==> config.mk <==
export PLATFORM = asap7
export DESIGN_NAME = cond_select_subtractor_pipe
export DESIGN_NICKNAME = d
export VERILOG_FILES = /design/src/rtl/cond_select_subtractor_pipe.sv
export SDC_FILE = /design/constraint.sdc
export NUM_CORES = 1
export LEC_CHECK = 0
export BUFFER_PORTS_ARGS = -buffer_cell BUFx4_ASAP7_75t_R
export CAP_MARGIN = 15
export CORE_MARGIN = 1
export CORE_UTILIZATION = 45
export CORNER = BC
export DETAILED_ROUTE_END_ITERATION = 6
export GPL_TIMING_DRIVEN = 0
export PLACE_DENSITY = 0.68
export SLEW_MARGIN = 20
export SYNTH_ARGS = -nofsm -noshare
export SYNTH_HDL_FRONTEND = slang
export SYNTH_SLANG_ARGS = --single-unit
==> constraint.sdc <==
# times in ps, capacitances in fF
create_clock -name clk -period 265 [get_ports clk]
set_clock_uncertainty 15 [all_clocks]
set_input_delay 53 -clock clk [delete_from_list [all_inputs] [get_ports clk]]
set_output_delay 53 -clock clk [all_outputs]
set_load 3 [all_outputs]
==> src/rtl/cond_select_subtractor_pipe.sv <==
// Two-stage valid/ready subtractor: diff = a - b - bin, computed as a + ~b + ~bin
// with a carry-select split (low half resolved in stage 1, high half selected in stage 2).
module cond_select_subtractor_pipe #(
    parameter int WIDTH = 8
) (
    input  logic             clk,
    input  logic             rst_n,
    input  logic [WIDTH-1:0] a,
    input  logic [WIDTH-1:0] b,
    input  logic             bin,
    input  logic             in_valid,
    output logic             in_ready,
    output logic [WIDTH-1:0] diff,
    output logic             bout,
    output logic             ovf,
    output logic             out_valid,
    input  logic             out_ready
);

    localparam int HALF = WIDTH / 2;

    // Flow control
    logic in_xfer;
    logic s2_adv;
    logic s1_valid;

    // Stage 1 combinational precompute
    logic [WIDTH-1:0] y;
    logic             c0;
    logic [HALF:0]    lo_ext;
    logic [HALF:0]    hi0_ext;
    logic [HALF:0]    hi1_ext;

    // Stage 1 registers
    logic [HALF-1:0]  s1_lo_sum;
    logic             s1_lo_c;
    logic [HALF-1:0]  s1_hi_sum0;
    logic             s1_hi_c0;
    logic [HALF-1:0]  s1_hi_sum1;
    logic             s1_hi_c1;
    logic             s1_a_msb;
    logic             s1_b_msb;

    // Stage 2 combinational select
    logic [WIDTH-1:0] diff_nxt;
    logic             c_out;
    logic             ovf_nxt;

    always_comb begin
        s2_adv   = s1_valid && (!out_valid || out_ready);
        in_ready = !s1_valid || s2_adv;
        in_xfer  = in_valid && in_ready;
    end

    always_comb begin
        y       = ~b;
        c0      = ~bin;
        lo_ext  = (HALF+1)'(a[HALF-1:0]) + (HALF+1)'(y[HALF-1:0]) + (HALF+1)'(c0);
        hi0_ext = (HALF+1)'(a[WIDTH-1:HALF]) + (HALF+1)'(y[WIDTH-1:HALF]);
        hi1_ext = (HALF+1)'(a[WIDTH-1:HALF]) + (HALF+1)'(y[WIDTH-1:HALF]) + (HALF+1)'(1'b1);
    end

    always_ff @(posedge clk) begin
        if (!rst_n) begin
            s1_valid   <= 1'b0;
            s1_lo_sum  <= '0;
            s1_lo_c    <= 1'b0;
            s1_hi_sum0 <= '0;
            s1_hi_c0   <= 1'b0;
            s1_hi_sum1 <= '0;
            s1_hi_c1   <= 1'b0;
            s1_a_msb   <= 1'b0;
            s1_b_msb   <= 1'b0;
        end else begin
            if (in_xfer) begin
                s1_valid   <= 1'b1;
                s1_lo_sum  <= lo_ext[HALF-1:0];
                s1_lo_c    <= lo_ext[HALF];
                s1_hi_sum0 <= hi0_ext[HALF-1:0];
                s1_hi_c0   <= hi0_ext[HALF];
                s1_hi_sum1 <= hi1_ext[HALF-1:0];
                s1_hi_c1   <= hi1_ext[HALF];
                s1_a_msb   <= a[WIDTH-1];
                s1_b_msb   <= b[WIDTH-1];
            end else if (s2_adv) begin
                s1_valid <= 1'b0;
            end
        end
    end

    // Carry out of a + ~b + ~bin is the inverse of the borrow.
    always_comb begin
        diff_nxt = {s1_lo_c ? s1_hi_sum1 : s1_hi_sum0, s1_lo_sum};
        c_out    = s1_lo_c ? s1_hi_c1 : s1_hi_c0;
        ovf_nxt  = (s1_a_msb != s1_b_msb) && (diff_nxt[WIDTH-1] != s1_a_msb);
    end

    always_ff @(posedge clk) begin
        if (!rst_n) begin
            out_valid <= 1'b0;
            diff      <= '0;
            bout      <= 1'b0;
            ovf       <= 1'b0;
        end else begin
            if (s2_adv) begin
                out_valid <= 1'b1;
                diff      <= diff_nxt;
                bout      <= ~c_out;
                ovf       <= ovf_nxt;
            end else if (out_ready) begin
                out_valid <= 1'b0;
            end
        end
    end

endmodule

Word level (Yosys, flattened, before mapping)
Index checks and enable logic that the tools add are counted.
{"block": "word_totals", "regBits": 29, "inputBits": 21, "output_inout_bits": 12, "wordCells": 37}
{"block": "op_classes", "addsub": 4, "n_eq_ne": 2, "mux": 6, "bitwise_logic": 3, "n_reduce_logical": 9}
{"op": "$add 4x4->5", "count": 2}
{"op": "$not 8->8", "count": 1}
{"op": "$add 5x1->5", "count": 1}
{"op": "$add 5x1->5 const B", "count": 1}
{"op": "$mux 1", "count": 5}
{"op": "$mux 4", "count": 1}
{"op": "$reduce_bool 2->1", "count": 2}
{"op": "$logic_and 1x1->1", "count": 3}
{"op": "$logic_not 1->1", "count": 2}
{"op": "$logic_or 1x1->1", "count": 2}
{"op": "$ne 1x1->1", "count": 2}
{"op": "$not 1->1", "count": 2}

Logic depth before layout (Yosys ltp)
Gate-level depths: netlist (run 1).
{"block": "depth", "depth_word": 6, "depth_mapped": 8, "depth_no_buf": 8}

Worst setup path after synthesis (run 1)
OpenSTA, ideal clock, no wires.
{"block": "synth_timing", "kind": "input-to-reg", "from": "input b[4]", "to": "register s1_hi_sum1[3]", "setup_time_ps": 15.1, "t_arrival_ps": 204.8, "required_time_ps": 234.9, "setup_slack_ps": 30.0, "cell_stages": 8, "n_path_buf": 0, "cell_sequence": "INVx1 -> NAND2x1 -> MAJx2 -> MAJx2 -> FAx1 -> INVx1 -> AND3x1 -> OA31x2"}
{"block": "synth_via", "elab_chain_len": 3}
{"element": "start: declaration", "line": "9", "text": "input logic [WIDTH-1:0] b,"}
{"element": "$not 8->8", "line": "56", "text": "y = ~b;"}
{"element": "$add 4x4->5"}
{"element": "named net hi0_ext[3]", "line": "31", "text": "logic [HALF:0] hi0_ext;"}
{"element": "$add 5x1->5", "line": "60", "text": "hi1_ext = (HALF+1)'(a[WIDTH-1:HALF]) + (HALF+1)'(y[WIDTH-1:HALF]) + (HALF+1)'(1'b1);"}
{"element": "end signal: assignment", "line": "81", "text": "s1_hi_sum1 <= hi1_ext[HALF-1:0];"}
{"element": "end: declaration", "line": "39", "text": "logic [HALF-1:0] s1_hi_sum1;"}
The timed path passes the listed nets, and every way through them passes these cells.
A chain may end at the register's enable or synchronous reset.

Worst setup path after layout (run 1)
Same ends and word-level chain as after synthesis.

==> impl_metrics.py, run 1 <==
metrics = {
    "status": {
        "status": "complete, no violations",
    },
    "placed_design": {
        "port_buffers": 31,
        "gp_routability_congestion": 0.494,
        "dpl.hpwl_um": 280,
        "post_dp_cell_area_um2": 26.6,
    },
    "drt": {
        "drc_errors": 0,
        "post_drt_wl_per_cell_um": 1.33,
        "drtAntennaViolNets": 0,
        "first_pass_iters": 2,
        "routed_wl_um": 342,
        "vias": 1401,
        "drtIter0Drc": 30,
        "viasPerCell": 5.43,
    },
    "synthesis": {
        "syn_nets": 195,
        "async_flop_share_pct": 0,
        "yosys.cell_types.count": 23,
        "synth-seq-area-share_pct": 38.6,
        "synthCells": 169,
        "synthFlopType": "DFFHQNx1",
        "netlist_area_um2": 21.9,
        "yosys_warnings": 1,
        "synth_seq_cells": 29,
        "synth_area_per_cell_um2": 0.130,
    },
    "clocking": {
        "clock_path_buffers": 2,
        "cts_setup_buffers": 0,
        "cts_tree": "done",
        "path_clk_slew_ps": 21,
        "cts.sinks": 29,
        "hold_buffers": 0,
        "htree_num_levels": 2,
        "insertion_delay_ps": 36,
        "cts_resized": 0,
        "clockRootBuffer": "BUFx2",
        "cts-buffers-inserted": 5,
    },
    "timing": {
        "final.setup.tns_ps": 0,
        "period_minus_slack_ps": 221,
        "fin_crit_sh_pct": 83.5,
        "slew_viol_final": 0,
        "slew_headroom_pct": 84.3,
        "max_freq_mhz": 4520,
        "finalHoldViolCount": 0,
        "rsz0062_at_grt": "false",
        "worstMarginPinSlew_ps": 50.3,
        "setup_viol": 0,
    },
    "grt": {
        "grt_overflow": 0,
        "grt_util_m2_pct": 11.9,
        "use_m4_pct": 3.31,
        "busiest_layer": "M2",
        "grt_util_all_layers_pct": 5.97,
        "grt_pass1_vias": 1388,
        "grt_pass1_wl_um": 591,
        "use_m3_pct": 11.4,
        "grt_max_degree": 11,
    },
    "setup_path": {
        "crit_type": "input port to flop",
        "r2r_cells": 5,
        "cp-start-kind": "input port",
        "cp-end-kind": "flop",
        "arrival_ps": 235,
        "cp.required_ps": 279,
        "worstPathMaxFanout": 3,
    },
    "floorplan": {
        "rows": 25,
        "die_h_um": 8.98,
        "design.die.area_um2": 80.6,
        "initial_core_util_pct": 47.0,
        "num_io_pins": 33,
        "die_w_um": 8.98,
        "core_area_um2": 46.7,
    },
    "power": {
        "powerDensity_mw_per_mm2": 14800,
        "peakVddDrop_mv": 2.51,
        "power.leakage_nw": 16.9,
    },
    "final_layout": {
        "syn_to_final_growth_pct": 23.9,
        "num_antenna_cells": 0,
        "layout-drive-gt1-share_pct": 45.2,
        "fin_nets": 233,
        "design_area_um2": 27.2,
    },
    "worst_hold_path": {
        "min_path_type": "input port to flop",
        "hold_depth": 2,
    },
    "flow_run": {
        "drv_cap": 0,
    },
}
synth_stat cells, drive strengths merged (2+ instances only):
cell    instances  area, um2
AND2            4      0.408
INV            37       1.62
OR2             3      0.262
NAND2          18       1.63
AND3            4      0.350
OA31            2      0.437
FA              5       1.02
BUF             8      0.802
OA21            3      0.306
AO21            9      0.787
MAJ             4      0.525
NOR2            4      0.350
XNOR2           8       1.28
DFFHQN         29       8.46
AOI21           5      0.583
OA211          22       2.57
worst paths after layout:
path | startpoint | to | slack [ps]
max | b[4] | s1_hi_sum1[3]$_SDFFE_PN0P_ | 44
min | in_valid | s1_valid$_SDFFE_PN0P_ | 17
max reg2reg | out_valid$_SDFFE_PN0P_ | s1_hi_sum1[3]$_SDFFE_PN0P_ | 90
min reg2reg | s1_hi_sum1[0]$_SDFFE_PN0P_ | s1_hi_sum1[0]$_SDFFE_PN0P_ | 26
area by class of cell:
| type | count | area, um2 |
|---|---|---|
| clock buffers | 7 | 0.554 |
| clock inverters | 1 | 0.0729 |
| plain buffers | 8 | 0.802 |
| multi-input cells | 95 | 11.1 |
| fillers | 278 | 19.5 |
| repair buffers | 31 | 3.16 |
| inverters | 37 | 1.62 |
| flip-flops and latches | 29 | 8.46 |
| well taps | 50 | 1.46 |
worst max-delay path, cell delays in order:
cell and delay, ps:
BUFx4 16, INVx1 7, NAND2x1 9, MAJx2 21, MAJx2 21, FAx1 46
INVx1 19, AND3x1 22, OA31x2 20
layer usage:
metal	wire [um]	up-vias
M1	-	605
M2	134	723
M3	153	57
M4	37	16
M5	15	0
M6	0	0
M7	0	-
stage by stage:
step | hold slack (ps) | worst slack [ps] | total power [mW] | utilization [%] | std cells
final | 16.9 | 43.8 | 0.402 | 58.3 | 258
after detailed placement | 25.5 | 0.976 | 0.310 | 56.9 | 250
after global placement | 24.2 | 2.42 | 0.309 | 56.9 | 250
after CTS | 15.9 | 45.0 | 0.405 | 58.3 | 258
after global routing | 14.3 | 42.9 | 0.416 | 58.3 | 258
after floorplan | 23.0 | 30.0 | 0.282 | - | 169
sequential cells by signal, indices dropped and copies added, names as in the netlist:
register	flops
diff	8
s1_hi_sum0	4
s1_hi_sum1	4
s1_lo_sum	4
bout	1
out_valid	1
ovf	1
s1_a_msb	1
s1_b_msb	1
s1_hi_c0	1
s1_hi_c1	1
s1_lo_c	1
s1_valid	1
placed cells by master (no fill, tap or decap), drive strengths merged:
cell type / count
BUF: 46
INV: 38
DFFHQN: 29
OA211: 22
NAND2: 18
AO21: 9
XNOR2: 8
AOI21: 5
FA: 5
MAJ: 4
AND3: 4
NOR2: 4
AND2: 4
OA21: 3
OR2: 3
OA31: 2
OR3: 1
AOI211: 1
OAI21: 1
NOR3: 1
power breakdown:
part	internal, mW	switching (mW)	leakage (nW)
sequential	0.182	0.00859	4.67
clock	0.0411	0.0580	0.397
combinational	0.0634	0.0497	11.9
total	0.286	0.116	16.9
cells by family (layout without fill, tap and decap cells):
kind of cell / count (synthesis) / after routing / share of synthesized area (%)
fa+ha+maj: 9 / 9 / 7.05
buf+inv: 45 / 84 / 11.0
compound gates: 43 / 43 / 22.7
simple gates: 35 / 35 / 14.8
xor+xnor: 8 / 8 / 5.85
flops: 29 / 29 / 38.6
Note: power is estimated with default switching activity, not from simulation.
==> inputs of run 2 (changes only) <==
--- a/config.mk
+++ b/config.mk
@@ -12,7 +12,7 @@
 export CORNER = BC
 export DETAILED_ROUTE_END_ITERATION = 6
 export GPL_TIMING_DRIVEN = 0
-export PLACE_DENSITY = 0.68
+export PLACE_DENSITY = 0.71
 export SLEW_MARGIN = 20
 export SYNTH_ARGS = -nofsm -noshare
 export SYNTH_HDL_FRONTEND = slang
==> constraint.sdc (replaced) <==
# times in ps, capacitances in fF
create_clock -name clk -period 195 [get_ports clk]
set_clock_uncertainty 15 [all_clocks]
set_input_delay 39 -clock clk [delete_from_list [all_inputs] [get_ports clk]]
set_output_delay 39 -clock clk [all_outputs]
set_load 3 [all_outputs]
==> run 2 against run 1 <==
  * Global-route usage up 0.14 points
  * Utilization grew 0.81 points
  * Final cell count increased by 1.2%
  * Non-clock buffer count increased by 3
  * Routed wire length increased by 7.0%
  * Setup slack got worse by 42 ps
  * Worst hold slack worse by 13 ps
  * Largest power group unchanged
  * Critical path depth up 1
  * Highest routed layer unchanged
  * Largest cell class unchanged
==> impl_metrics.py, run 2 (synthesized netlist as in run 1, its figures left out) <==
metrics = {
    "drt": {
        "dr_wl_m4_um": 29,
        "drtAntennaViolNets": 0,
        "drc_errors": 0,
        "drtIter0Drc": 22,
        "vias": 1461,
        "m2_length_um": 129,
        "post_drt_wl_per_cell_um": 1.40,
        "viasPerCell": 5.60,
        "routed_wl_um": 366,
        "first_pass_iters": 2,
        "wl_m3_um": 179,
    },
    "clocking": {
        "cts_resized": 0,
        "path_clk_slew_ps": 20,
        "cts_tree": "done",
        "hold_buffers": 0,
        "cts-buffers-inserted": 5,
        "clockRootBuffer": "BUFx2",
        "htree_num_levels": 2,
        "cts.sinks": 29,
        "clock_path_buffers": 2,
        "insertion_delay_ps": 36,
    },
    "setup_path": {
        "arrival_ps": 207,
        "cp.required_ps": 208,
        "cp-end-kind": "flop",
        "worstPathMaxFanout": 3,
        "slowest_delay_ps": 29,
        "crit_type": "input port to flop",
        "rrSetupSlack_ps": 5,
        "slowest_stage": "FAx1",
        "path_cells": "BUFx4 -> INVx8 -> NAND2x2 -> MAJx2 -> MAJx2 -> FAx1 -> BUFx3 -> INVx1 -> AND3x1 -> OA31x2",
        "crit_top_cell": "MAJx2",
        "r2r_cells": 6,
        "cp-start-kind": "input port",
    },
    "worst_hold_path": {
        "min_path_type": "input port to flop",
        "hold_depth": 2,
    },
    "floorplan": {
        "core_area_um2": 46.7,
        "design.die.area_um2": 80.6,
        "num_io_pins": 33,
        "initial_core_util_pct": 47.0,
        "die_h_um": 8.98,
        "die_w_um": 8.98,
        "rows": 25,
    },
    "timing": {
        "fin_crit_sh_pct": 99.3,
        "period_minus_slack_ps": 194,
        "whs_ps": 3.82,
        "finalHoldViolCount": 0,
        "slew_viol_final": 0,
        "rsz0062_at_grt": "false",
        "worstMarginPinSlew_ps": 52.6,
        "max_freq_mhz": 5160,
        "slew_headroom_pct": 83.6,
        "setup_viol": 0,
    },
    "grt": {
        "grt_overflow": 0,
        "grt_max_degree": 11,
        "grt_pass1_vias": 1502,
        "grt_util_all_layers_pct": 6.11,
        "grt_pass1_wl_um": 616,
    },
    "power": {
        "powerDensity_mw_per_mm2": 19800,
        "total_power_uw": 546,
        "power.leakage_nw": 17.4,
        "peakVddDrop_mv": 4.11,
    },
    "placed_design": {
        "port_buffers": 31,
        "gp_routability_congestion": 0.496,
        "dpl.hpwl_um": 302,
    },
    "final_layout": {
        "layout-drive-gt1-share_pct": 46.9,
        "largest_reg_flops": 8,
        "layout_commonest_cell": "INVx1",
        "most-common-layout-cells": "INVx1 (36), BUFx4 (31), DFFHQNx1 (29)",
        "regMostFlops": "diff",
        "syn_to_final_growth_pct": 25.7,
        "num_antenna_cells": 0,
        "fill_cells": 256,
        "fin_nets": 236,
    },
    "flow_run": {
        "drv_cap": 0,
    },
    "status": {
        "status": "complete, no violations",
    },
}
-- run 2: what timing repair did --
item                                   4_1_cts  5_1_grt
pin swaps                                    2        1
setup endpoints to repair                    2        1
setup buffers                                3        0
endpoints found under the hold margin        0        0
-- run 2: layer usage --
| metal | global-route usage [%] | vias to the layer above | part of all wire (%) |
|---|---|---|---|
| M5 | 3.41 | 0 | 7.7 |
| M7 | 0 | - | 0 |
| M4 | 2.62 | 26 | 7.9 |
| M6 | 0 | 0 | 0 |
| M1 | - | 611 | - |
| M2 | 11.2 | 746 | 35 |
| M3 | 12.6 | 78 | 49 |
-- run 2: final cells by class --
class                   count  area [um2]  area share (%)
multi-input cells          95        11.1            40.3
repair buffers             34        3.43            12.4
flip-flops and latches     29        8.46            30.7
inverters                  37        1.72            6.24
plain buffers               8       0.802            2.91
clock buffers               8       0.583            2.12
well taps                  50        1.46            5.29
-- run 2: path summary, 6_finish.rpt --
kind	startpoint	end
setup reg to reg	s1_valid$_SDFFE_PN0P_	s1_hi_sum1[3]$_SDFFE_PN0P_
hold reg to reg	s1_hi_sum1[0]$_SDFFE_PN0P_	s1_hi_sum1[0]$_SDFFE_PN0P_
setup / recovery	b[4]	s1_hi_sum1[3]$_SDFFE_PN0P_
hold / removal	in_valid	s1_valid$_SDFFE_PN0P_
-- run 2: per-stage QoR --
step | cells | util, % | cell area [um2] | setup TNS [ps] | setup slack [ps]
after global placement | 250 | 57.3 | 26.7 | -172 | -48.6
after floorplan | 169 | - | 22.1 | -17.5 | -17.5
after CTS | 261 | 59.1 | 27.6 | 0 | 3.25
final | 261 | 59.1 | 27.6 | 0 | 1.28
after global routing | 261 | 59.1 | 27.6 | 0 | 0.0981
after detailed placement | 250 | 57.3 | 26.7 | -210 | -53.3
-- run 2: worst max-delay path: cells and delay by family --
family | cells | cell delay (ps)
buf+inv | 4 | 54
fa+ha+maj | 3 | 68
simple gates | 2 | 25
compound gates | 1 | 20
-- run 2: where the power goes --
group	total, mW	switching [mW]	leakage [nW]	internal (mW)
Sequential	0.258	0.0115	4.67	0.247
Combinational	0.159	0.0700	12.4	0.0890
Clock	0.129	0.0750	0.348	0.0539
Total	0.546	0.156	17.4	0.390
==> inputs of run 3 (changes only) <==
--- a/config.mk
+++ b/config.mk
@@ -12,6 +12,7 @@
 export CORNER = BC
 export DETAILED_ROUTE_END_ITERATION = 6
 export GPL_TIMING_DRIVEN = 0
+export HOLD_SLACK_MARGIN = 15.0
 export PLACE_DENSITY = 0.71
 export SLEW_MARGIN = 20
 export SYNTH_ARGS = -nofsm -noshare
==> run 3 against run 2 <==
  * Die area is the same
  * Sequential share of layout area decreased by 0.32 points
  * Combinational power about the same
  * Global-route usage barely moved
  * Register-to-register slack about the same
  * First-iteration DRC count shrank 32%
  * Critical endpoint unchanged
  * Highest routed layer unchanged
==> impl_metrics.py, run 3 (synthesized netlist as in run 1, its figures left out) <==
metrics = {
    "power": {
        "p_seq_share_pct": 47.1,
        "comb_power_share_pct": 29.3,
        "p_int_uw": 391,
        "p_switching_uw": 157,
        "powerDensity_mw_per_mm2": 19700,
        "p_clk_share_pct": 23.5,
        "peakVddDrop_mv": 4.12,
        "power.leakage_nw": 17.6,
        "switching_share_pct": 28.7,
    },
    "placed_design": {
        "port_buffers": 31,
        "dpl.hpwl_um": 302,
        "gp_routability_congestion": 0.496,
        "pre_cts_slack_ps": -53.3,
    },
    "clocking": {
        "clock_path_buffers": 2,
        "path_clk_slew_ps": 20,
        "cts_tree": "done",
        "cts-buffers-inserted": 5,
        "cts.sinks": 29,
        "insertion_delay_ps": 36,
        "htree_num_levels": 2,
        "clockRootBuffer": "BUFx2",
    },
    "drt": {
        "first_pass_iters": 3,
        "drtAntennaViolNets": 0,
        "vias": 1467,
        "drc_errors": 0,
        "drtIter0Drc": 15,
        "routed_wl_um": 367,
        "viasPerCell": 5.54,
        "post_drt_wl_per_cell_um": 1.38,
    },
    "timing": {
        "max_freq_mhz": 5160,
        "fin_ws_ps": 1.09,
        "fin_crit_sh_pct": 99.4,
        "whs_ps": 17.1,
        "slew_viol_final": 0,
        "rsz0062_at_grt": "false",
        "period_minus_slack_ps": 194,
        "finalHoldViolCount": 0,
        "setup_viol": 0,
        "slew_headroom_pct": 83.6,
        "worstMarginPinSlew_ps": 52.6,
    },
    "setup_path": {
        "slowest_stage": "FAx1",
        "cp-end-kind": "flop",
        "path_delay_family": "adder cells",
        "crit_top_cell": "MAJx2",
        "slowest_delay_ps": 30,
        "cp-start-kind": "input port",
        "path_cells": "BUFx4 -> INVx8 -> NAND2x2 -> MAJx2 -> MAJx2 -> FAx1 -> BUFx3 -> INVx1 -> AND3x1 -> OA31x2",
        "crit_type": "input port to flop",
        "worst-path-buf-inv": 4,
        "arrival_ps": 207,
        "worstPathMaxFanout": 3,
        "cp.required_ps": 208,
    },
    "floorplan": {
        "rows": 25,
        "initial_core_util_pct": 47.0,
        "core_area_um2": 46.7,
        "die_w_um": 8.98,
        "num_io_pins": 33,
        "die_h_um": 8.98,
        "design.die.area_um2": 80.6,
    },
    "worst_hold_path": {
        "min_path_type": "input port to flop",
    },
    "grt": {
        "grt_max_degree": 11,
        "grt_overflow": 0,
        "grt_pass1_vias": 1528,
        "grt_util_all_layers_pct": 6.14,
        "grt_pass1_wl_um": 620,
    },
    "final_layout": {
        "largest_reg_flops": 8,
        "syn_to_final_growth_pct": 27.0,
        "layout_commonest_cell": "INVx1",
        "fin_nets": 240,
        "num_antenna_cells": 0,
        "regMostFlops": "diff",
        "layout-drive-gt1-share_pct": 47.9,
        "most-common-layout-cells": "INVx1 (36), BUFx4 (31), DFFHQNx1 (29)",
    },
    "flow_run": {
        "drv_cap": 0,
    },
    "status": {
        "status": "complete, no violations",
    },
}
## run 3: tightest hold or removal path, cell delays in order
cell    delay (ps)
BUFx2           11
BUFx6f          14
OA21x2          17
## run 3: repair_timing
item | CTS | global route
setup buffers | 3 | 0
pin swaps | 2 | 1
gates resized for setup | 0 | 0
hold buffers | 4 | 0
hold endpoints to repair | 5 | 0
endpoints found under the setup margin | 2 | 1
## run 3: worst paths after layout
kind	depth (start not counted)	slack (ps)	start	to
max	10	1	b[4]	s1_hi_sum1[3]$_SDFFE_PN0P_
min	3	17	in_valid	s1_valid$_SDFFE_PN0P_
max reg2reg	6	5	s1_valid$_SDFFE_PN0P_	s1_hi_sum1[3]$_SDFFE_PN0P_
min reg2reg	1	26	s1_hi_sum1[0]$_SDFFE_PN0P_	s1_hi_sum1[0]$_SDFFE_PN0P_
## run 3: through the flow
step                TNS (ps)  area (um2)  util, %  instances  power, mW
global route               0        27.8     59.7        265      0.564
finish                     0        27.8     59.7        265      0.548
floorplan              -17.5        22.1        -        169      0.384
global placement        -172        26.7     57.3        250      0.421
CTS                        0        27.8     59.7        265      0.551
detailed placement      -210        26.7     57.3        250      0.423
## run 3: power groups by stage
stage / clock network (mW) / logic [mW] / registers (mW)
floorplan: 0 / 0.118 / 0.266
global placement: 0 / 0.154 / 0.267
detailed placement: 0 / 0.156 / 0.267
CTS: 0.131 / 0.162 / 0.259
global route: 0.137 / 0.167 / 0.259
finish: 0.129 / 0.161 / 0.258
## run 3: routing by layer
| layer | track usage [%] | vias up | routed length, um |
|---|---|---|---|
| M4 | 2.57 | 22 | 28 |
| M6 | 0 | 0 | 0 |
| M7 | 0 | - | 0 |
| M3 | 12.8 | 76 | 180 |
| M1 | - | 619 | - |
| M5 | 3.30 | 0 | 28 |
| M2 | 11.3 | 750 | 130 |
## run 3: layout make-up
type / count / area, um2
plain buffers: 8 / 0.802
repair buffers: 38 / 3.72
flip-flops and latches: 29 / 8.46
inverters: 37 / 1.72
fillers: 254 / 18.8
clock buffers: 8 / 0.583
multi-input cells: 95 / 11.1
well taps: 50 / 1.46
